<file path="config.mk">
export PLATFORM = ihp-sg13g2
export DESIGN_NAME = gyro_bias_cal
export DESIGN_NICKNAME = d
export VERILOG_FILES = /design/src/rtl/gyro_pkg.sv /design/src/rtl/gyro_bias_cal_axis_corr.sv /design/src/rtl/gyro_bias_cal.sv
export SDC_FILE = /design/constraint.sdc
export NUM_CORES = 1
export LEC_CHECK = 0
export BUFFER_PORTS_ARGS = -buffer_cell sg13g2_buf_2
export CORE_MARGIN = 24
export CORE_UTILIZATION = 55
export DETAILED_ROUTE_END_ITERATION = 8
export PLACE_DENSITY = 0.75
export SETUP_SLACK_MARGIN = 0.05
export SYNTH_ARGS = -nofsm -noshare
export SYNTH_HDL_FRONTEND = slang
export SYNTH_HIERARCHICAL = 1
export SYNTH_SLANG_ARGS = --single-unit
</file>
<file path="constraint.sdc">
create_clock -name CLK -period 4.4 [get_ports CLK]
set_clock_uncertainty 0.05 [all_clocks]
set_input_delay 0.44 -clock CLK [delete_from_list [all_inputs] [get_ports CLK]]
set_output_delay 0.44 -clock CLK [all_outputs]
set_load 0.05 [all_outputs]
</file>
<file path="src/rtl/gyro_pkg.sv">
// Shared gyro-path types and default constants (also used by GyroTilt/GyroFsm).
package gyro_pkg;

  localparam int unsigned GYRO_CAL_SAMPLES_LOG2 = 6;
  localparam int unsigned GYRO_DEADBAND         = 8;

  typedef logic signed [15:0] gyro_sample_t;

  typedef enum logic {
    CAL = 1'b0,
    RUN = 1'b1
  } cal_state_t;

endpackage

</file>
<file path="src/rtl/gyro_bias_cal_axis_corr.sv">
// One-axis bias correction: subtract, saturate to W bits, apply deadband.
// Also reports the deadband ("still") flag and the sign of the raw difference.
module gyro_axis_corr
  import gyro_pkg::*;
#(
  parameter int unsigned W        = 16,
  parameter int unsigned DEADBAND = GYRO_DEADBAND
) (
  input  logic signed [W-1:0] raw_i,
  input  logic signed [W-1:0] bias_i,
  output logic signed [W-1:0] corr_o,
  output logic                still_o,
  output logic                diff_pos_o,
  output logic                diff_neg_o
);

  localparam logic signed [W:0] DB_POS = (W+1)'(DEADBAND);
  localparam logic signed [W:0] DB_NEG = -DB_POS;

  logic signed [W:0]   diff;
  logic signed [W-1:0] sat;

  always_comb begin
    diff = (W+1)'(raw_i) - (W+1)'(bias_i);

    // Top two bits disagree only when the difference left the W-bit range.
    if (diff[W] != diff[W-1]) begin
      sat = diff[W] ? {1'b1, {(W-1){1'b0}}} : {1'b0, {(W-1){1'b1}}};
    end else begin
      sat = diff[W-1:0];
    end

    // Deadband far smaller than the W-bit range, so the unsaturated diff suffices.
    still_o    = (diff >= DB_NEG) && (diff <= DB_POS);
    corr_o     = still_o ? '0 : sat;
    diff_neg_o = diff[W];
    diff_pos_o = !diff[W] && (diff != '0);
  end

endmodule

</file>
<file path="src/rtl/gyro_bias_cal.sv">
// Gyro zero-rate bias calibration and correction (CAL/RUN FSM).
// Optional slow bias tracking while still: define GYRO_BIAS_TRACK_EN.
module gyro_bias_cal
  import gyro_pkg::*;
#(
  parameter int unsigned CAL_SAMPLES_LOG2 = GYRO_CAL_SAMPLES_LOG2,
  parameter int unsigned DEADBAND         = GYRO_DEADBAND,
  parameter int unsigned W                = 16
) (
  input  logic                CLK,
  input  logic                RST,
  input  logic signed [W-1:0] raw_x,
  input  logic signed [W-1:0] raw_y,
  input  logic signed [W-1:0] raw_z,
  input  logic                raw_valid,
  input  logic                recal,
  output logic signed [W-1:0] dx,
  output logic signed [W-1:0] dy,
  output logic signed [W-1:0] dz,
  output logic                out_valid,
  output logic                cal_done,
  output logic signed [W-1:0] bias_x,
  output logic signed [W-1:0] bias_y,
  output logic signed [W-1:0] bias_z
);

  localparam int unsigned ACC_W = W + CAL_SAMPLES_LOG2;
  localparam int unsigned CNT_W = CAL_SAMPLES_LOG2;

  cal_state_t                state_q, state_d;
  logic        [CNT_W-1:0]   cnt_q, cnt_d;
  logic signed [ACC_W-1:0]   acc_x_q, acc_y_q, acc_z_q;
  logic signed [ACC_W-1:0]   acc_x_d, acc_y_d, acc_z_d;
  logic signed [W-1:0]       bias_x_q, bias_y_q, bias_z_q;
  logic signed [W-1:0]       bias_x_d, bias_y_d, bias_z_d;
  logic signed [W-1:0]       dx_q, dy_q, dz_q;
  logic signed [W-1:0]       dx_d, dy_d, dz_d;
  logic                      out_valid_q, out_valid_d;

  logic signed [ACC_W-1:0]   sum_x, sum_y, sum_z;
  logic signed [ACC_W-1:0]   avg_x, avg_y, avg_z;

  logic signed [W-1:0]       corr_x, corr_y, corr_z;
  logic                      still_x, still_y, still_z;
  logic                      pos_x, pos_y, pos_z;
  logic                      neg_x, neg_y, neg_z;

  gyro_axis_corr #(.W(W), .DEADBAND(DEADBAND)) u_corr_x (
    .raw_i(raw_x), .bias_i(bias_x_q), .corr_o(corr_x),
    .still_o(still_x), .diff_pos_o(pos_x), .diff_neg_o(neg_x)
  );
  gyro_axis_corr #(.W(W), .DEADBAND(DEADBAND)) u_corr_y (
    .raw_i(raw_y), .bias_i(bias_y_q), .corr_o(corr_y),
    .still_o(still_y), .diff_pos_o(pos_y), .diff_neg_o(neg_y)
  );
  gyro_axis_corr #(.W(W), .DEADBAND(DEADBAND)) u_corr_z (
    .raw_i(raw_z), .bias_i(bias_z_q), .corr_o(corr_z),
    .still_o(still_z), .diff_pos_o(pos_z), .diff_neg_o(neg_z)
  );

`ifndef GYRO_BIAS_TRACK_EN
  logic unused_track;
  assign unused_track = ^{still_x, still_y, still_z, pos_x, pos_y, pos_z, neg_x, neg_y, neg_z};
`endif

  always_comb begin
    state_d     = state_q;
    cnt_d       = cnt_q;
    acc_x_d     = acc_x_q;
    acc_y_d     = acc_y_q;
    acc_z_d     = acc_z_q;
    bias_x_d    = bias_x_q;
    bias_y_d    = bias_y_q;
    bias_z_d    = bias_z_q;
    dx_d        = dx_q;
    dy_d        = dy_q;
    dz_d        = dz_q;
    out_valid_d = 1'b0;

    sum_x = acc_x_q + ACC_W'(raw_x);
    sum_y = acc_y_q + ACC_W'(raw_y);
    sum_z = acc_z_q + ACC_W'(raw_z);
    // Arithmetic shift floors toward -inf.
    avg_x = sum_x >>> CAL_SAMPLES_LOG2;
    avg_y = sum_y >>> CAL_SAMPLES_LOG2;
    avg_z = sum_z >>> CAL_SAMPLES_LOG2;

    unique case (state_q)
      CAL: begin
        if (recal) begin
          cnt_d   = '0;
          acc_x_d = '0;
          acc_y_d = '0;
          acc_z_d = '0;
        end else if (raw_valid) begin
          if (cnt_q == '1) begin
            bias_x_d = avg_x[W-1:0];
            bias_y_d = avg_y[W-1:0];
            bias_z_d = avg_z[W-1:0];
            cnt_d    = '0;
            acc_x_d  = '0;
            acc_y_d  = '0;
            acc_z_d  = '0;
            state_d  = RUN;
          end else begin
            cnt_d   = cnt_q + CNT_W'(1);
            acc_x_d = sum_x;
            acc_y_d = sum_y;
            acc_z_d = sum_z;
          end
        end
      end

      RUN: begin
        if (recal) begin
          state_d = CAL;
          cnt_d   = '0;
          acc_x_d = '0;
          acc_y_d = '0;
          acc_z_d = '0;
        end else if (raw_valid) begin
          dx_d        = corr_x;
          dy_d        = corr_y;
          dz_d        = corr_z;
          out_valid_d = 1'b1;
`ifdef GYRO_BIAS_TRACK_EN
          // Nudge each bias one LSB toward raw only when all axes are still.
          if (still_x && still_y && still_z) begin
            if (pos_x) bias_x_d = bias_x_q + W'(1);
            else if (neg_x) bias_x_d = bias_x_q - W'(1);
            if (pos_y) bias_y_d = bias_y_q + W'(1);
            else if (neg_y) bias_y_d = bias_y_q - W'(1);
            if (pos_z) bias_z_d = bias_z_q + W'(1);
            else if (neg_z) bias_z_d = bias_z_q - W'(1);
          end
`endif
        end
      end

      default: state_d = CAL;
    endcase
  end

  always_ff @(posedge CLK) begin
    if (RST) begin
      state_q     <= CAL;
      cnt_q       <= '0;
      acc_x_q     <= '0;
      acc_y_q     <= '0;
      acc_z_q     <= '0;
      bias_x_q    <= '0;
      bias_y_q    <= '0;
      bias_z_q    <= '0;
      dx_q        <= '0;
      dy_q        <= '0;
      dz_q        <= '0;
      out_valid_q <= 1'b0;
    end else begin
      state_q     <= state_d;
      cnt_q       <= cnt_d;
      acc_x_q     <= acc_x_d;
      acc_y_q     <= acc_y_d;
      acc_z_q     <= acc_z_d;
      bias_x_q    <= bias_x_d;
      bias_y_q    <= bias_y_d;
      bias_z_q    <= bias_z_d;
      dx_q        <= dx_d;
      dy_q        <= dy_d;
      dz_q        <= dz_d;
      out_valid_q <= out_valid_d;
    end
  end

  assign dx        = dx_q;
  assign dy        = dy_q;
  assign dz        = dz_q;
  assign out_valid = out_valid_q;
  assign cal_done  = (state_q == RUN);
  assign bias_x    = bias_x_q;
  assign bias_y    = bias_y_q;
  assign bias_z    = bias_z_q;

endmodule

</file>
<file path="ihp-sg13g2_excerpts/config.mk">
# From ihp-sg13g2/config.mk (excerpt)
# The design's config.mk overrides what is set with ?=.
export DONT_USE_CELLS += \
sg13g2_lgcp_1 \
sg13g2_sighold \
sg13g2_slgcp_1 \
sg13g2_dfrbp_2
export IO_PLACER_V ?= Metal2
export IO_PLACER_H ?= Metal3
export MIN_ROUTING_LAYER    ?= Metal2
export MAX_ROUTING_LAYER    ?= Metal5
</file>
<file path="ihp-sg13g2_excerpts/tech.lef">
# From ihp-sg13g2/lef/sg13g2_tech.lef (excerpt)
LAYER Metal1
  TYPE ROUTING ;
  DIRECTION HORIZONTAL ;
  PITCH 0.42 ;
  WIDTH 0.16 ;
END Metal1
LAYER Metal2
  TYPE ROUTING ;
  DIRECTION VERTICAL ;
  PITCH 0.48 ;
  WIDTH 0.20 ;
END Metal2
LAYER Metal3
  TYPE ROUTING ;
  DIRECTION HORIZONTAL ;
  PITCH 0.42 ;
  WIDTH 0.20 ;
END Metal3
LAYER Metal4
  TYPE ROUTING ;
  DIRECTION VERTICAL ;
  PITCH 0.48 ;
  WIDTH 0.20 ;
END Metal4
LAYER Metal5
  TYPE ROUTING ;
  DIRECTION HORIZONTAL ;
  PITCH 0.42 ;
  WIDTH 0.20 ;
END Metal5
# From ihp-sg13g2/lef/sg13g2_stdcell.lef (excerpt)
SITE CoreSite
  CLASS CORE ;
  SIZE 0.48 BY 3.78 ;
END CoreSite
</file>
<file path="ihp-sg13g2_excerpts/setRC.tcl">
# From ihp-sg13g2/setRC.tcl (excerpt)
# Resistance in kohm and capacitance in pF, per um of wire. Final timing uses extracted values instead.
set_layer_rc -layer Metal2 -resistance 2.53519E-03 -capacitance 1.69121E-04
set_layer_rc -layer Metal3 -resistance 1.54329E-03 -capacitance 1.82832E-04
set_layer_rc -layer Metal4 -resistance 6.31424E-04 -capacitance 1.66454E-04
set_layer_rc -layer Metal5 -resistance 6.84051E-04 -capacitance 8.57431E-05
set_wire_rc -signal -resistance 2.07259E-03 -capacitance 1.73072E-04
set_wire_rc -clock -resistance 2.48603E-03 -capacitance 1.44812E-04
</file>
<file path="ihp-sg13g2_excerpts/cells.lib">
/* Parts of the Liberty data used for synthesis and timing (excerpt, values as in the source).
   Cells: for some kinds of gate, the type with the most instances after synthesis of run 1. It also
   covers part of the worst setup path after synthesis of run 1. Delay tables are given for some
   arcs of that path. Where several tables fit an arc's edges, the slowest sets its delay; tables
   that set no delay on this path are left out. Other cells, attributes and tables are omitted. */
/* ihp-sg13g2/lib/sg13g2_stdcell_typ_1p20V_25C.lib */
library (sg13g2_stdcell_typ_1p20V_25C) {
  delay_model : table_lookup;
  capacitive_load_unit (1,pf);
  leakage_power_unit : "1pW";
  time_unit : "1ns";
  voltage_unit : "1V";
  input_threshold_pct_fall : 50;
  input_threshold_pct_rise : 50;
  nom_temperature : 25;
  nom_voltage : 1.2;
  output_threshold_pct_fall : 50;
  output_threshold_pct_rise : 50;
  slew_lower_threshold_pct_fall : 20;
  slew_lower_threshold_pct_rise : 20;
  slew_upper_threshold_pct_fall : 80;
  slew_upper_threshold_pct_rise : 80;
  operating_conditions (sg13g2_stdcell_typ_1p20V_25C) {
    process : 1;
    temperature : 25;
    voltage : 1.2;
  }
  lu_table_template (TIMING_DELAY_7x7ds1) {
    variable_1 : input_net_transition;
    variable_2 : total_output_net_capacitance;
  }
  cell (sg13g2_a21o_1) {
    area : 12.7008;
    pin (X) {
      direction : "output";
      function : "((A1*A2)+B1)";
      max_capacitance : 0.3;
      timing () {
        related_pin : "B1";
        timing_sense : positive_unate;
        timing_type : combinational;
        when : "(A1 * !A2)";
        cell_fall (TIMING_DELAY_7x7ds1) {
          index_1 ("0.0186, 0.0966, 0.174, 0.3294, 0.6408, 1.263, 2.5074");
          index_2 ("0.001, 0.0234, 0.039, 0.0648, 0.108, 0.18, 0.3");
          values ( \
            "0.0901402, 0.154753, 0.190701, 0.248833, 0.345181, 0.505336, 0.771759", \
            "0.12255, 0.187535, 0.223801, 0.282021, 0.378277, 0.538487, 0.805015", \
            "0.146158, 0.212662, 0.249121, 0.307515, 0.404032, 0.564307, 0.83072", \
            "0.180788, 0.24963, 0.286374, 0.344934, 0.441959, 0.602351, 0.869126", \
            "0.228856, 0.303456, 0.340949, 0.39918, 0.496167, 0.656833, 0.923722", \
            "0.291131, 0.376099, 0.414691, 0.472539, 0.569275, 0.729958, 0.997325", \
            "0.370661, 0.475097, 0.517637, 0.578478, 0.676273, 0.835808, 1.10286" \
          );
        }
      }
    }
    pin (A1) {
      direction : "input";
      capacitance : 0.00271758;
    }
    pin (A2) {
      direction : "input";
      capacitance : 0.00280734;
    }
    pin (B1) {
      direction : "input";
      capacitance : 0.00263163;
    }
  }
  cell (sg13g2_a21oi_1) {
    area : 9.072;
    cell_leakage_power : 114.477;
    pin (Y) {
      direction : "output";
      function : "!((A1*A2)+B1)";
      max_capacitance : 0.3;
    }
    pin (A1) {
      direction : "input";
      capacitance : 0.00301392;
    }
    pin (A2) {
      direction : "input";
      capacitance : 0.00304949;
    }
    pin (B1) {
      direction : "input";
      capacitance : 0.00287829;
    }
  }
  cell (sg13g2_and4_1) {
    area : 14.5152;
    pin (X) {
      direction : "output";
      function : "(A*B*C*D)";
      max_capacitance : 0.3;
      timing () {
        related_pin : "B";
        timing_sense : positive_unate;
        timing_type : combinational;
        cell_rise (TIMING_DELAY_7x7ds1) {
          index_1 ("0.0186, 0.0966, 0.174, 0.3294, 0.6408, 1.263, 2.5074");
          index_2 ("0.001, 0.0234, 0.039, 0.0648, 0.108, 0.18, 0.3");
          values ( \
            "0.127583, 0.210797, 0.255763, 0.328406, 0.44857, 0.647727, 0.979931", \
            "0.157046, 0.240545, 0.285983, 0.35858, 0.478557, 0.678141, 1.0117", \
            "0.18056, 0.26552, 0.311143, 0.383898, 0.504006, 0.703886, 1.036", \
            "0.217087, 0.304998, 0.350972, 0.42413, 0.544678, 0.744496, 1.07682", \
            "0.270831, 0.3647, 0.411112, 0.48413, 0.604255, 0.804193, 1.13718", \
            "0.345623, 0.453648, 0.501508, 0.574126, 0.69408, 0.894551, 1.22651", \
            "0.453219, 0.583462, 0.636456, 0.712449, 0.833553, 1.03429, 1.36555" \
          );
        }
      }
    }
    pin (A) {
      direction : "input";
      capacitance : 0.00236977;
    }
    pin (B) {
      direction : "input";
      capacitance : 0.00249579;
    }
    pin (C) {
      direction : "input";
      capacitance : 0.00249119;
    }
    pin (D) {
      direction : "input";
      capacitance : 0.00249915;
    }
  }
  cell (sg13g2_dfrbpq_1) {
    area : 48.9888;
    cell_leakage_power : 510.516;
    pin (Q) {
      direction : "output";
      function : "IQ";
      max_capacitance : 0.3;
    }
    pin (CLK) {
      direction : "input";
      capacitance : 0.00276968;
    }
    pin (D) {
      direction : "input";
      capacitance : 0.00141962;
    }
    pin (RESET_B) {
      direction : "input";
      capacitance : 0.00508666;
    }
    ff (IQ,IQN) {
      clear : "RESET_B'";
      clocked_on : "CLK";
      next_state : "D";
    }
  }
  cell (sg13g2_mux2_2) {
    area : 19.9584;
    pin (X) {
      direction : "output";
      function : "(!S*A0)+(S*A1)";
      max_capacitance : 0.6;
      timing () {
        related_pin : "A0";
        timing_sense : positive_unate;
        timing_type : combinational;
        cell_fall (TIMING_DELAY_7x7ds1) {
          index_1 ("0.0186, 0.0966, 0.174, 0.3294, 0.6408, 1.263, 2.5074");
          index_2 ("0.001, 0.0468, 0.078, 0.1296, 0.216, 0.36, 0.6");
          values ( \
            "0.117344, 0.205617, 0.244768, 0.304757, 0.401746, 0.561746, 0.827735", \
            "0.150593, 0.239095, 0.278648, 0.338579, 0.435648, 0.595608, 0.862106", \
            "0.178231, 0.268842, 0.30834, 0.368692, 0.465879, 0.625767, 0.892101", \
            "0.221289, 0.316626, 0.357023, 0.417799, 0.515155, 0.675228, 0.941223", \
            "0.284356, 0.389728, 0.431096, 0.492923, 0.590769, 0.751275, 1.01732", \
            "0.367454, 0.490931, 0.535836, 0.59984, 0.696788, 0.857342, 1.12393", \
            "0.484498, 0.627835, 0.678827, 0.747027, 0.847704, 1.00781, 1.27385" \
          );
        }
      }
    }
    pin (A0) {
      direction : "input";
      capacitance : 0.00277208;
    }
    pin (A1) {
      direction : "input";
      capacitance : 0.00287527;
    }
    pin (S) {
      direction : "input";
      capacitance : 0.00504218;
    }
  }
  cell (sg13g2_nand2_1) {
    area : 7.2576;
    cell_leakage_power : 81.2456;
    pin (Y) {
      direction : "output";
      function : "!(A*B)";
      max_capacitance : 0.3;
    }
    pin (A) {
      direction : "input";
      capacitance : 0.00288593;
    }
    pin (B) {
      direction : "input";
      capacitance : 0.00297812;
    }
  }
  cell (sg13g2_nor2_1) {
    area : 7.2576;
    cell_leakage_power : 82.9235;
    pin (Y) {
      direction : "output";
      function : "!(A+B)";
      max_capacitance : 0.3;
    }
    pin (A) {
      direction : "input";
      capacitance : 0.00304068;
    }
    pin (B) {
      direction : "input";
      capacitance : 0.00291906;
    }
  }
}
</file>
# After elaboration in Yosys (flattened, before gate mapping)

Cells that the tools add are included.

Add/sub/neg operators: 7
Order comparisons: 6
Equality and inequality tests: 6
Mux-type cells: 33
Bitwise gates (word level): 2
Reduce and logical (&&, ||, !) cells: 7

Operators with widths:

| cell                                                                                  | count |
|---|---|
| 22-bit two-way mux                                                                    | 10 |
| 16-bit two-way mux                                                                    | 9 |
| 22-bit case mux with 2 select lines                                                   | 3 |
| 22-bit by 16-bit adder with 22-bit output                                             | 3 |
| 17-bit by 4-bit greater-or-equal comparator with 1-bit output (second input constant) | 3 |
| 17-bit by 5-bit <= comparator with 1-bit output (second input constant)               | 3 |
| 16-bit by 16-bit subtractor with 17-bit output                                        | 3 |
| 6-bit two-way mux                                                                     | 4 |
| 6-bit case mux with 2 select lines                                                    | 1 |
| 6-bit by 1-bit adder with 6-bit output (second input constant)                        | 1 |
| 6-bit equality test (second input constant)                                           | 1 |
| 1-bit two-way mux                                                                     | 5 |
| 4-bit AND reduction                                                                   | 1 |
| 1-bit logical AND                                                                     | 3 |
| 1-bit != test                                                                         | 3 |
| 3-bit != test (second input constant)                                                 | 1 |
| 3-bit AND reduction                                                                   | 1 |
| 3-bit OR reduction                                                                    | 1 |
| 2-bit != test (second input constant)                                                 | 1 |
| 1-bit inverter                                                                        | 2 |
| 1-bit case mux with 2 select lines                                                    | 1 |
| 2-bit AND reduction                                                                   | 1 |

Register bits: 170
Input port bits: 52
Output and inout port bits: 98
Word-level logic and storage cells: 73

# Logic depth before layout (Yosys ltp)

Gate-level depths: netlist of run 1.

Depth in word-level cells: 5
Gate-level depth with buffers: 14
Gate-level depth less buffers: 12

# Hierarchy

Netlist of run 1, hierarchy kept.

Modules (own cells, without submodules):

| module         | times used | cells an instance | area each (µm²) |
|---|---|---|---|
| gyro_bias_cal  | 1          | 1379              | 19429.3 |
| gyro_axis_corr | 3          | 298               | 3031.7 |

# Worst setup path before layout of run 1

Ideal clock, no wire load.

Path kind: in2reg
Start: in raw_x[4]
End: reg bias_x_q[10], in the netlist bias_x[10]
Arrival: 2.221 ns
Data required time: 4.229 ns
Setup slack: 2.008 ns
Cell stages on the path: 14
Buffers on the path: 2
Cells stage by stage: buf_2 -> nand2_1 -> a21oi_1 -> nor4_2 -> and4_1 -> a221oi_1 -> a21o_1 -> a221oi_1 -> a21o_1 -> buf_8 -> nand3_1 -> mux2_2 -> and4_1 -> or3_1

Longest elaborated chain between the ends: 1

Ends and longest elaborated chain:

| item                                      | RTL line             | source |
|---|---|---|
| from (decl)                               | gyro_bias_cal.sv:12  | `input logic signed [W-1:0] raw_x,` |
| 22-bit by 16-bit adder with 22-bit output | gyro_bias_cal.sv:80  | `sum_x = acc_x_q + ACC_W'(raw_x);` |
| to (signal assigned)                      | gyro_bias_cal.sv:164 | `bias_x_q <= bias_x_d;` |
| to (decl)                                 | gyro_bias_cal.sv:34  | `logic signed [W-1:0] bias_x_q, bias_y_q, bias_z_q;` |

Every way passes these cells.
A chain may end at the register's enable or synchronous reset.

# Final worst setup path of run 1

Start: reg bias_z_q[0], in the netlist bias_z[0]
End: reg dz_q[11], in the netlist dz[11]

Longest elaborated chain between the ends: 4
Elaborated cells between the ends (all ways): 8
Those cells by class: add/sub (1); order compare (2); eq/ne (1); mux (3); reduce/logical (1)

Ends and longest elaborated chain:

| item                                                                                        | RTL line                                                     | source |
|---|---|---|
| from (decl)                                                                                 | gyro_bias_cal.sv:34                                          |  |
| from (signal assigned)                                                                      | gyro_bias_cal.sv:166                                         | `bias_z_q <= bias_z_d;` |
| 16-bit by 16-bit subtractor with 17-bit output *                                            | gyro_bias_cal_axis_corr.sv:24                                | `diff = (W+1)'(raw_i) - (W+1)'(bias_i);` |
| 17-bit by 4-bit greater-or-equal comparator with 1-bit output, or another cell as far along | gyro_bias_cal_axis_corr.sv:34                                | `still_o = (diff >= DB_NEG) && (diff <= DB_POS);` |
| 1-bit logical AND or 16-bit two-way mux (tied branches)                                     | gyro_bias_cal_axis_corr.sv:34, gyro_bias_cal_axis_corr.sv:27 |  |
| 16-bit two-way mux *                                                                        | gyro_bias_cal_axis_corr.sv:35                                | `corr_o = still_o ? '0 : sat;` |
| named net corr_z[11]                                                                        | gyro_bias_cal.sv:43                                          | `logic signed [W-1:0] corr_x, corr_y, corr_z;` |
| to (signal assigned)                                                                        | gyro_bias_cal.sv:169                                         | `dz_q <= dz_d;` |
| to (decl)                                                                                   | gyro_bias_cal.sv:36                                          | `logic signed [W-1:0] dx_q, dy_q, dz_q;` |

The timed path passes the listed nets; every way through them passes the cells marked *.

# The excerpt's cells in the synthesized netlist of run 1

Instances and area:

| cell                          | count | area (µm²) |
|---|---|---|
| nand2_1                       | 318   | 2307.9 |
| a21oi_1                       | 245   | 2222.6 |
| nor2_1                        | 238   | 1727.3 |
| dfrbpq_1                      | 170   | 8328.1 |
| a21o_1                        | 45    | 571.5 |
| and4_1                        | 14    | 203.2 |
| mux2_2                        | 1     | 20.0 |
| types not in the excerpt (30) | 1242  | 13143.9 |
| all cells                     | 2273  | 28524.5 |

# Cell delays on the worst setup path before layout of run 1

Ideal clock, no wire load.

Path kind: in2reg
Arrival at the input port: 0.4400 ns

Arcs:

| cell     | timing arc | edge in and out | input slew (ns) | fanout | load capacitance (pF) | cell delay (ns) |
|---|---|---|---|---|---|---|
| buf_2    | A -> X     | fall -> fall    | 0.0000          | 10     | 0.0285                | 0.0891 |
| nand2_1  | B -> Y     | fall -> rise    | 0.0551          | 2      | 0.0060                | 0.0547 |
| a21oi_1  | A2 -> Y    | rise -> fall    | 0.0446          | 1      | 0.0058                | 0.0743 |
| nor4_2   | A -> Y     | fall -> rise    | 0.0577          | 4      | 0.0108                | 0.1827 |
| and4_1   | B -> X     | rise -> rise    | 0.1540          | 1      | 0.0029                | 0.1817 |
| a221oi_1 | B1 -> Y    | rise -> fall    | 0.0405          | 2      | 0.0054                | 0.0737 |
| a21o_1   | B1 -> X    | fall -> fall    | 0.0858          | 3      | 0.0090                | 0.1412 |
| a221oi_1 | A1 -> Y    | fall -> rise    | 0.0455          | 3      | 0.0121                | 0.2165 |
| a21o_1   | A2 -> X    | rise -> rise    | 0.2184          | 1      | 0.0087                | 0.1776 |
| buf_8    | A -> X     | rise -> rise    | 0.0533          | 6      | 0.0217                | 0.0808 |
| nand3_1  | C -> Y     | rise -> fall    | 0.0259          | 3      | 0.0087                | 0.1061 |
| mux2_2   | A0 -> X    | fall -> fall    | 0.0984          | 4      | 0.0130                | 0.1744 |
| and4_1   | D -> X     | fall -> fall    | 0.0523          | 1      | 0.0025                | 0.0967 |
| or3_1    | B -> X     | fall -> fall    | 0.0234          | 1      | 0.0014                | 0.1313 |

Arrival: 2.2209 ns
Data required time: 4.2288 ns
Setup slack: 2.0079 ns

==> flow_summary.toml, run 1 <==
[power]
switchingPower_uw = 864
p_seq_frac = 0.505
power_density_nw_per_um2 = 131
max-vdd-ir-drop_mv = 6.63
pwr-share-clk = 0.384
p_comb_frac = 0.111
power.total_uw = 4250
p_int_uw = 3380
power.leakage_uw = 1.28
swShare = 0.204

[final_layout]
antennaDiodeCount = 0
multiInputGateArea_sq_um = 18400
stdcell_count = 2633
area_growth_pct = 14.1
regArea_sq_um = 8330
fill_cells = 2762
final_nets = 2677
layout_common_cells = "nand2_1, a21oi_1, nor2_1, dfrbpq_1, tiehi"
final_common_cell = "nand2_1"
drive_above_1_share = 0.101

[sta]
tns_ns = 0
period_needed_ns = 2.81
fin_crit_sh = 0.639
drv_slew = 0
worstMarginPinSlew_ns = 0.574
rsz0062_at_grt = "false"
final_hold_viol_count = 0
max_freq_mhz = 356
drv_fanout = 1
slew_headroom = 0.771
final-setup-viol-count = 0

[placed_design]
dp_hpwl_mm = 51.5
port_buffers = 149
gp_congestion = 0.540
dp.cells = 2574

[global_route]
grt_max_degree = 17
globalRoute.totalOverflow = 0
grt_pass1_vias = 16200
grtUsageTotal = 0.108
antenna_found_initial = 0
grt_pass1_wl_mm = 101

[detailed_routing]
first_pass_iters = 5
wl_metal2_mm = 32.5
routed_wirelength_mm = 63.7
drt_iter0_drc = 1218
dr_wl_metal3_mm = 28.0
drcViolationCount = 0
vias_per_cell = 6.31
vias = 16600
antenna_left = 0
route.metal4.wl_mm = 3.13
routedWlPerCell_um = 24.2

[yosys]
synth_cells = 2258
netlist_area_sq_um = 28400
syn_avg_cell_area_sq_um = 12.6
synth_warnings = 6

[clock_tree]
ctsHtreeMaxLevel = 5
clock-root-buffer = "buf_8"
cts-resized-gates = 0
cts_made_buffers = 49
ctsHoldBuffers = 0
path_clk_slew_ns = 0.03
clock_path_buffers = 3
clkLatencyLatePin_ns = 0.37
cts_tree = "built"
cts.sinks = 170
cts_setup_buffers = 0

[critical_path]
worst_path_largest_cell_delay_ns = 0.33
worstSetupStartpointType = "register"
worst_setup_path_end_kind = "register"
critical_path.slowest_cell = "o21ai_1"
reg2regPathDepth = 12
crit_type = "reg -> reg"
worst_ep_arrival_time_ns = 3.01
crit_path_start = "bias_z[0]$_SDFFE_PP0P_"
critical_path_peak_fanout = 8
path_cells = "nor2b_2 > a221oi_1 > a221oi_1 > o21ai_1 > nor4_1 > o21ai_1 > nand4_1 > nor4_2 > buf_1 > nor2_2 > nand2_1 > a21oi_1"
required_ns = 4.60
worstReg2RegStart = "bias_z[0]$_SDFFE_PP0P_"

[outcome]
status = "finished with violations"
violations = "fanout limit"

[flow_run]
maxCapViolCount = 0

[min_path]
worstHoldPathType = "reg -> reg"
min_path_cells = 2
hp-start = "cnt_q[5]$_SDFFE_PP0P_"

[floorplanning]
fp.dieH_um = 275
row_count = 59
start_util = 0.561
dieArea_sq_um = 75700
die_w_um = 275
taps = 0
core_area_sq_um = 50600
ios = 150
-- worst max-delay path, delay by kind of cell (launching register included) --
kind | cells | cell delay [ns]
simple gates | 6 | 1.00
compound gates | 5 | 1.11
buf+inv | 1 | 0.29
flops | 1 | 0.24
-- metal layers --
layer | GRT usage | part of all wire | up-vias
Metal3 | 0.171 | 0.44 | 551
Metal4 | 0.00298 | 0.049 | 4
Metal5 | 0 | 0.00020 | -
Metal2 | 0.268 | 0.51 | 7558
Metal1 | - | - | 8498
-- area by class of cell --
type                       count  area share
clock buffer                  49      0.0464
clock inverter                10     0.00168
inverter                      87      0.0146
multi-input combinational   1855       0.568
sequential                   170       0.257
tie                          170      0.0381
timing repair buffer         292      0.0738
-- state kept, by name (all words and copies together) (netlist names) --
register	cells
acc_z_q	22
bias_x	16
cnt_q	6
dz	16
out_valid	1
cal_done	1
bias_z	16
dy	16
acc_x_q	22
acc_y_q	22
dx	16
bias_y	16
-- through the flow --
| stage | instance area, sq um | worst slack, ns | util | hold slack [ns] |
|---|---|---|---|---|
| floorplan | 29600 | 2.01 | - | 0.212 |
| global placement | 30800 | 1.50 | 0.609 | 0.236 |
| detailed placement | 30800 | 1.35 | 0.609 | 0.233 |
| CTS | 32400 | 1.68 | 0.640 | 0.231 |
| global route | 32400 | 1.33 | 0.640 | 0.247 |
| finish | 32400 | 1.59 | 0.640 | 0.238 |
-- power by group through the flow --
stage | combinational (uW) | sequential, uW | clock (uW)
3_5_place_dp | 459 | 2160 | 0
3_3_place_gp | 448 | 2160 | 0
2_1_floorplan | 348 | 2150 | 0
4_1_cts | 462 | 2140 | 1650
5_1_grt | 525 | 2140 | 1730
6_report | 472 | 2140 | 1630
-- final timing paths --
check                          endpoint  slack, ns
setup / recovery    dz[11]$_SDFFE_PP0P_       1.59
hold / removal    cnt_q[5]$_SDFFE_PP0P_       0.24
setup reg to reg    dz[11]$_SDFFE_PP0P_       1.59
hold reg to reg   cnt_q[5]$_SDFFE_PP0P_       0.24
Power figures use the tool's default switching activity.
==> run 2: changes to the inputs <==
Settings changed: ABC_AREA set to 1, PLACE_DENSITY 0.75 to 0.76.
Clock period 4.4 ns to 2.8 ns, I/O delays scaled along.
==> run 2 against run 1 <==
  * The flow still finishes with violations (fanout limit)
  * Maximum frequency is 15% higher
  * Design area fell by 17%
  * Routed wire length is 27% lower
  * Cell count is 16% lower
  * Die area decreased by 17%
  * Critical path depth grew 12
  * Utilization rose by 2.1 points
  * Combinational power rose by 43%
  * Sequential cell count unchanged
  * Clock power increased by 56%
  * Sequential share of layout area is 5.3 points higher
  * Critical endpoint is now dy[1]$_SDFFE_PP0P_
  * Largest cell class unchanged
  * Largest power group unchanged
==> flow_summary.toml, run 2 <==
[critical_path]
worstReg2RegStart = "bias_y[0]$_SDFFE_PP0P_"
reg2regPathDepth = 24
critPathMostFrequentCell = "nand2_2"
crit_buf_inv = 4
worst_setup_path_end_kind = "register"
cp_top_family = "simple AND/OR/NAND/NOR gates"
worstSetupStartpointType = "register"
path_cells = "inv_4 > nor2_2 > o21ai_1 > nand2_2 > nand2_2 > nand3_1 > nand2_2 > nand3_1 > nand2_1 > nand3_1 > nand2_2 > nand2_2 > nand2_2 > nand3_1 > nand2_2 > a21oi_2 > nor2_2 > inv_4 > nor2_2 > buf_1 > a21oi_1 > a21oi_1 > inv_1 > a21oi_1"
critical_path.slowest_cell = "dfrbpq_1"
crit_type = "reg -> reg"
crit_path_start = "bias_y[0]$_SDFFE_PP0P_"
cp_num_cells = 24
worst_ep_arrival_time_ns = 2.64
worst_path_largest_cell_delay_ns = 0.23
required_ns = 3.00
critical_path_peak_fanout = 8

[clock_tree]
cts_made_buffers = 49
clock_path_buffers = 3
path_clk_slew_ns = 0.03
ctsHoldBuffers = 0
cts-resized-gates = 0
cts_tree = "built"
clkLatencyLatePin_ns = 0.37
cts.sinks = 170
clock-root-buffer = "buf_8"
ctsHtreeMaxLevel = 5
cts_setup_buffers = 0

[detailed_routing]
dr_wl_metal3_mm = 21.3
antenna_left = 0
routedWlPerCell_um = 21.1
route.top_layer_used = "Metal4"
first_pass_iters = 5
vias = 12000
drt_iter0_drc = 662
routed_wirelength_mm = 46.6
route.metal4.wl_mm = 1.29
vias_per_cell = 5.46
drcViolationCount = 0
wl_metal2_mm = 24.0

[min_path]
worstHoldPathType = "in -> reg"
hp-start = "RST"
min_path_cells = 2

[global_route]
grt_pass1_wl_mm = 73.2
grtUsageTotal = 0.0972
antenna_found_initial = 0
grt_pass1_vias = 11800
grt_max_degree = 17
globalRoute.totalOverflow = 0

[outcome]
status = "finished with violations"
violations = "fanout limit"

[sta]
final_hold_viol_count = 0
tns_ns = 0
final-setup-viol-count = 0
slew_headroom = 0.784
fin_crit_sh = 0.870
max_freq_mhz = 411
fin_ws_ns = 0.364
worstMarginPinSlew_ns = 0.541
drv_fanout = 1
period_needed_ns = 2.44
rsz0062_at_grt = "false"
drv_slew = 0

[final_layout]
drive_above_1_share = 0.168
final_nets = 2248
fill_cells = 2211
layout_common_cells = "nand2_1, inv_1, a21oi_1, dfrbpq_1, tiehi"
area_growth_pct = 18.2
antennaDiodeCount = 0
largestRegisters = "acc_x_q: 22 flops, acc_y_q: 22 flops, acc_z_q: 22 flops"
final_common_cell = "nand2_1"

[flow_run]
maxCapViolCount = 0

[placed_design]
port_buffers = 149
post-place-ws_ns = 0.273
dp_hpwl_mm = 37.8
gp_congestion = 0.521

[floorplanning]
dieArea_sq_um = 63200
die_w_um = 251
core_area_sq_um = 40700
fp.dieH_um = 251
start_util = 0.559
taps = 0
ios = 150
row_count = 53

[yosys]
syn_avg_cell_area_sq_um = 12.6
synth_cells = 1799
synth_warnings = 6
netlist_area_sq_um = 22800

[power]
power_density_nw_per_um2 = 244
max-vdd-ir-drop_mv = 7.26
power.leakage_uw = 0.992
## run 2: changes by cell type in the layout (fill, tap and decap cells not counted), sizes merged, moves of 24 or more
cell | before | now
a21o | 45 | 9
a221oi | 51 | 0
a22oi | 39 | 12
buf | 341 | 294
inv | 97 | 234
mux2 | 24 | 0
nand2 | 319 | 415
nand4 | 35 | 9
nor2 | 259 | 133
nor3 | 107 | 20
nor4 | 38 | 0
xnor2 | 95 | 60
xor2 | 86 | 45
## run 2: layout make-up
class                      count  area (sq um)  share of cell area
clock buffer                  49          1500              0.0559
tie                          170          1230              0.0459
sequential                   170          8330               0.310
clock inverter                10          54.4             0.00202
multi-input combinational   1336         12400               0.463
inverter                     224          1260              0.0470
timing repair buffer         245          2070              0.0769
## run 2: worst paths after layout
path                           endpoint  slack [ns]
setup / recovery     dy[1]$_SDFFE_PP0P_        0.36
hold / removal      cal_done$_SDFF_PP0_        0.02
setup reg to reg     dy[1]$_SDFFE_PP0P_        0.36
hold reg to reg   cnt_q[5]$_SDFFE_PP0P_        0.25
## run 2: report_power, final
part	internal [uW]	switching, uW
clock network	1710	830
logic	248	425
registers	3340	22.4
## run 2: worst register-to-register path, stage delays in order, from the launching register on
cell and delay [ns]:
dfrbpq_1 0.23, inv_4 0.04, nor2_2 0.04, o21ai_1 0.15, nand2_2 0.08, nand2_2 0.04, nand3_1 0.12, nand2_2 0.05
nand3_1 0.08, nand2_1 0.07, nand3_1 0.14, nand2_2 0.07, nand2_2 0.05, nand2_2 0.04, nand3_1 0.13, nand2_2 0.07
a21oi_2 0.07, nor2_2 0.10, inv_4 0.05, nor2_2 0.14, buf_1 0.22, a21oi_1 0.07, a21oi_1 0.08, inv_1 0.05
a21oi_1 0.06
## run 2: metal layers
metal	GRT usage	vias to the layer above
Metal1	-	6513
Metal2	0.236	5245
Metal3	0.160	282
Metal4	0.000626	0
Metal5	0	-
## run 2: through the flow
step / total power [uW] / hold WS [ns] / instances / util / cell area [sq um]
2_1_floorplan: 3900 / 0.218 / 1968 / - / 24000
3_3_place_gp: 4040 / 0.236 / 2145 / 0.623 / 25300
3_5_place_dp: 4050 / 0.252 / 2145 / 0.623 / 25300
4_1_cts: 6600 / 0.00367 / 2204 / 0.661 / 26900
5_1_grt: 6800 / 0.00797 / 2204 / 0.661 / 26900
6_report: 6570 / 0.0237 / 2204 / 0.661 / 26900
==> run 3: changes to the inputs <==
Settings changed: RECOVER_POWER set to 25, SETUP_SLACK_MARGIN 0.05 to 0.3.
==> run 3 against run 2 <==
  * Global-route usage stayed put
  * Sequential power hardly changed
  * Via count is 3.5% higher
  * The run still ends with fanout limit unresolved
  * Power is 0.42% higher
  * Largest cell class unchanged
==> flow_summary.toml, run 3 (synthesis results as in run 2) <==
[sta]
tns_ns = 0
final-setup-viol-count = 0
rsz0062_at_grt = "true"
worstMarginPinSlew_ns = 0.504
final_hold_viol_count = 0
fin_ws_ns = 0.209
fin_crit_sh = 0.925
drv_slew = 0
drv_fanout = 1
max_freq_mhz = 386
period_needed_ns = 2.59
slew_headroom = 0.799

[final_layout]
final_nets = 2314
final_common_cell = "nand2_1"
stdcell_count = 2270
largestRegisters = "acc_x_q: 22 flops, acc_y_q: 22 flops, acc_z_q: 22 flops"
area_growth_pct = 20.1
final_cell_area_sq_um = 27300
drive_above_1_share = 0.143
fill_cells = 2191
antennaDiodeCount = 0
layout_common_cells = "nand2_1, inv_1, a21oi_1, buf_1, tiehi"

[global_route]
grt_pass1_vias = 11800
antenna_found_initial = 0
grt_pass1_wl_mm = 73.2
grtUsageTotal = 0.0972
globalRoute.totalOverflow = 0
grt_max_degree = 17

[critical_path]
critical_path.slowest_cell = "dfrbpq_2"
required_ns = 2.99
crit_buf_inv = 24
worst_path_largest_cell_delay_ns = 0.19
worstSetupStartpointType = "register"
worst_setup_path_end_kind = "register"
cp_top_family = "buffers and inverters"
critical_path_peak_fanout = 3
critPathMostFrequentCell = "buf_1"
crit_type = "reg -> reg"
worst_ep_arrival_time_ns = 2.79

[power]
max-vdd-ir-drop_mv = 7.98
power_density_nw_per_um2 = 242
power.leakage_uw = 0.965

[detailed_routing]
vias = 12500
routedWlPerCell_um = 21.2
drcViolationCount = 0
first_pass_iters = 5
routed_wirelength_mm = 48.2
antenna_left = 0
vias_per_cell = 5.49
drt_iter0_drc = 662

[placed_design]
gp_congestion = 0.521
post-place-ws_ns = 0.273
dp_hpwl_mm = 37.8
dp.cells = 2145
port_buffers = 149
place_area_sq_um = 25300

[clock_tree]
clock-root-buffer = "buf_8"
path_clk_slew_ns = 0.03
clock_path_buffers = 3
cts_made_buffers = 49
ctsHtreeMaxLevel = 5
cts_tree = "built"
cts.sinks = 170
clkLatencyLatePin_ns = 0.38

[floorplanning]
ios = 150
dieArea_sq_um = 63200
row_count = 53
core_area_sq_um = 40700
die_w_um = 251
taps = 0
start_util = 0.559
fp.dieH_um = 251

[flow_run]
maxCapViolCount = 0

[outcome]
violations = "fanout limit"
status = "finished with violations"

[min_path]
worstHoldPathType = "in -> reg"
run 3: cell count changes in the layout (fill, tap and decap cells not counted):
| cell | delta |
|---|---|
| buf_1 | +116 |
| buf_2 | -58 |
| buf_4 | +8 |
| dfrbpq_1 | -3 |
| dfrbpq_2 | +3 |
| nor2_1 | -1 |
| nor2_2 | +1 |
run 3: path summary, 6_finish.rpt:
| kind | from | to | slack, ns | cells past startpoint |
|---|---|---|---|---|
| setup / recovery | acc_z_q[1]$_SDFFE_PP0P_ | acc_z_q[2]$_SDFFE_PP0P_ | 0.21 | 30 |
| hold / removal | RST | cal_done$_SDFF_PP0_ | 0.03 | 2 |
| hold reg to reg | cnt_q[5]$_SDFFE_PP0P_ | cnt_q[5]$_SDFFE_PP0P_ | 0.25 | 2 |
| setup reg to reg | acc_z_q[1]$_SDFFE_PP0P_ | acc_z_q[2]$_SDFFE_PP0P_ | 0.21 | 30 |
run 3: worst register-to-register path: cells and delay by family (launching register included):
kind / cells / stage delay [ns]
compound gates: 3 / 0.27
simple gates: 3 / 0.23
buf+inv: 24 / 1.74
flops: 1 / 0.19
run 3: through the flow:
stage | power [uW] | utilization | hold WS (ns)
after floorplan | 3900 | - | 0.218
after global placement | 4040 | 0.623 | 0.236
after detailed placement | 4050 | 0.623 | 0.252
after CTS | 6600 | 0.661 | 0.00367
after global routing | 6830 | 0.672 | 0.00797
final | 6600 | 0.672 | 0.0285
run 3: what timing repair did:
action | 4_1_cts | 5_1_grt
hold buffers | 0 | 0
resized for setup | 0 | 23
hold endpoints to repair | 0 | 0
setup endpoints to repair | 0 | 50
setup buffers | 0 | 66
run 3: layer usage:
metal	share of wire	GRT usage	up-vias	wire, um
Metal5	0.00037	0	-	18
Metal4	0.037	0.000626	3	1810
Metal3	0.45	0.160	363	21700
Metal2	0.51	0.236	5452	24700
Metal1	-	-	6648	-
run 3: report_power, final:
group | switching (uW) | internal (uW) | total [uW]
Combinational | 438 | 265 | 702
Clock | 829 | 1710 | 2540
Sequential | 22.4 | 3340 | 3360
Total | 1290 | 5310 | 6600
run 3: final cells by class:
class                   count  area (sq um)  share of cell area
flip-flops and latches    170          8330               0.305
multi-input cells        1336         12400               0.455
clock inverters            10          54.4             0.00199
tie cells                 170          1230              0.0451
repair buffers            311          2500              0.0914
inverters                 224          1260              0.0462
clock buffers              49          1500              0.0550
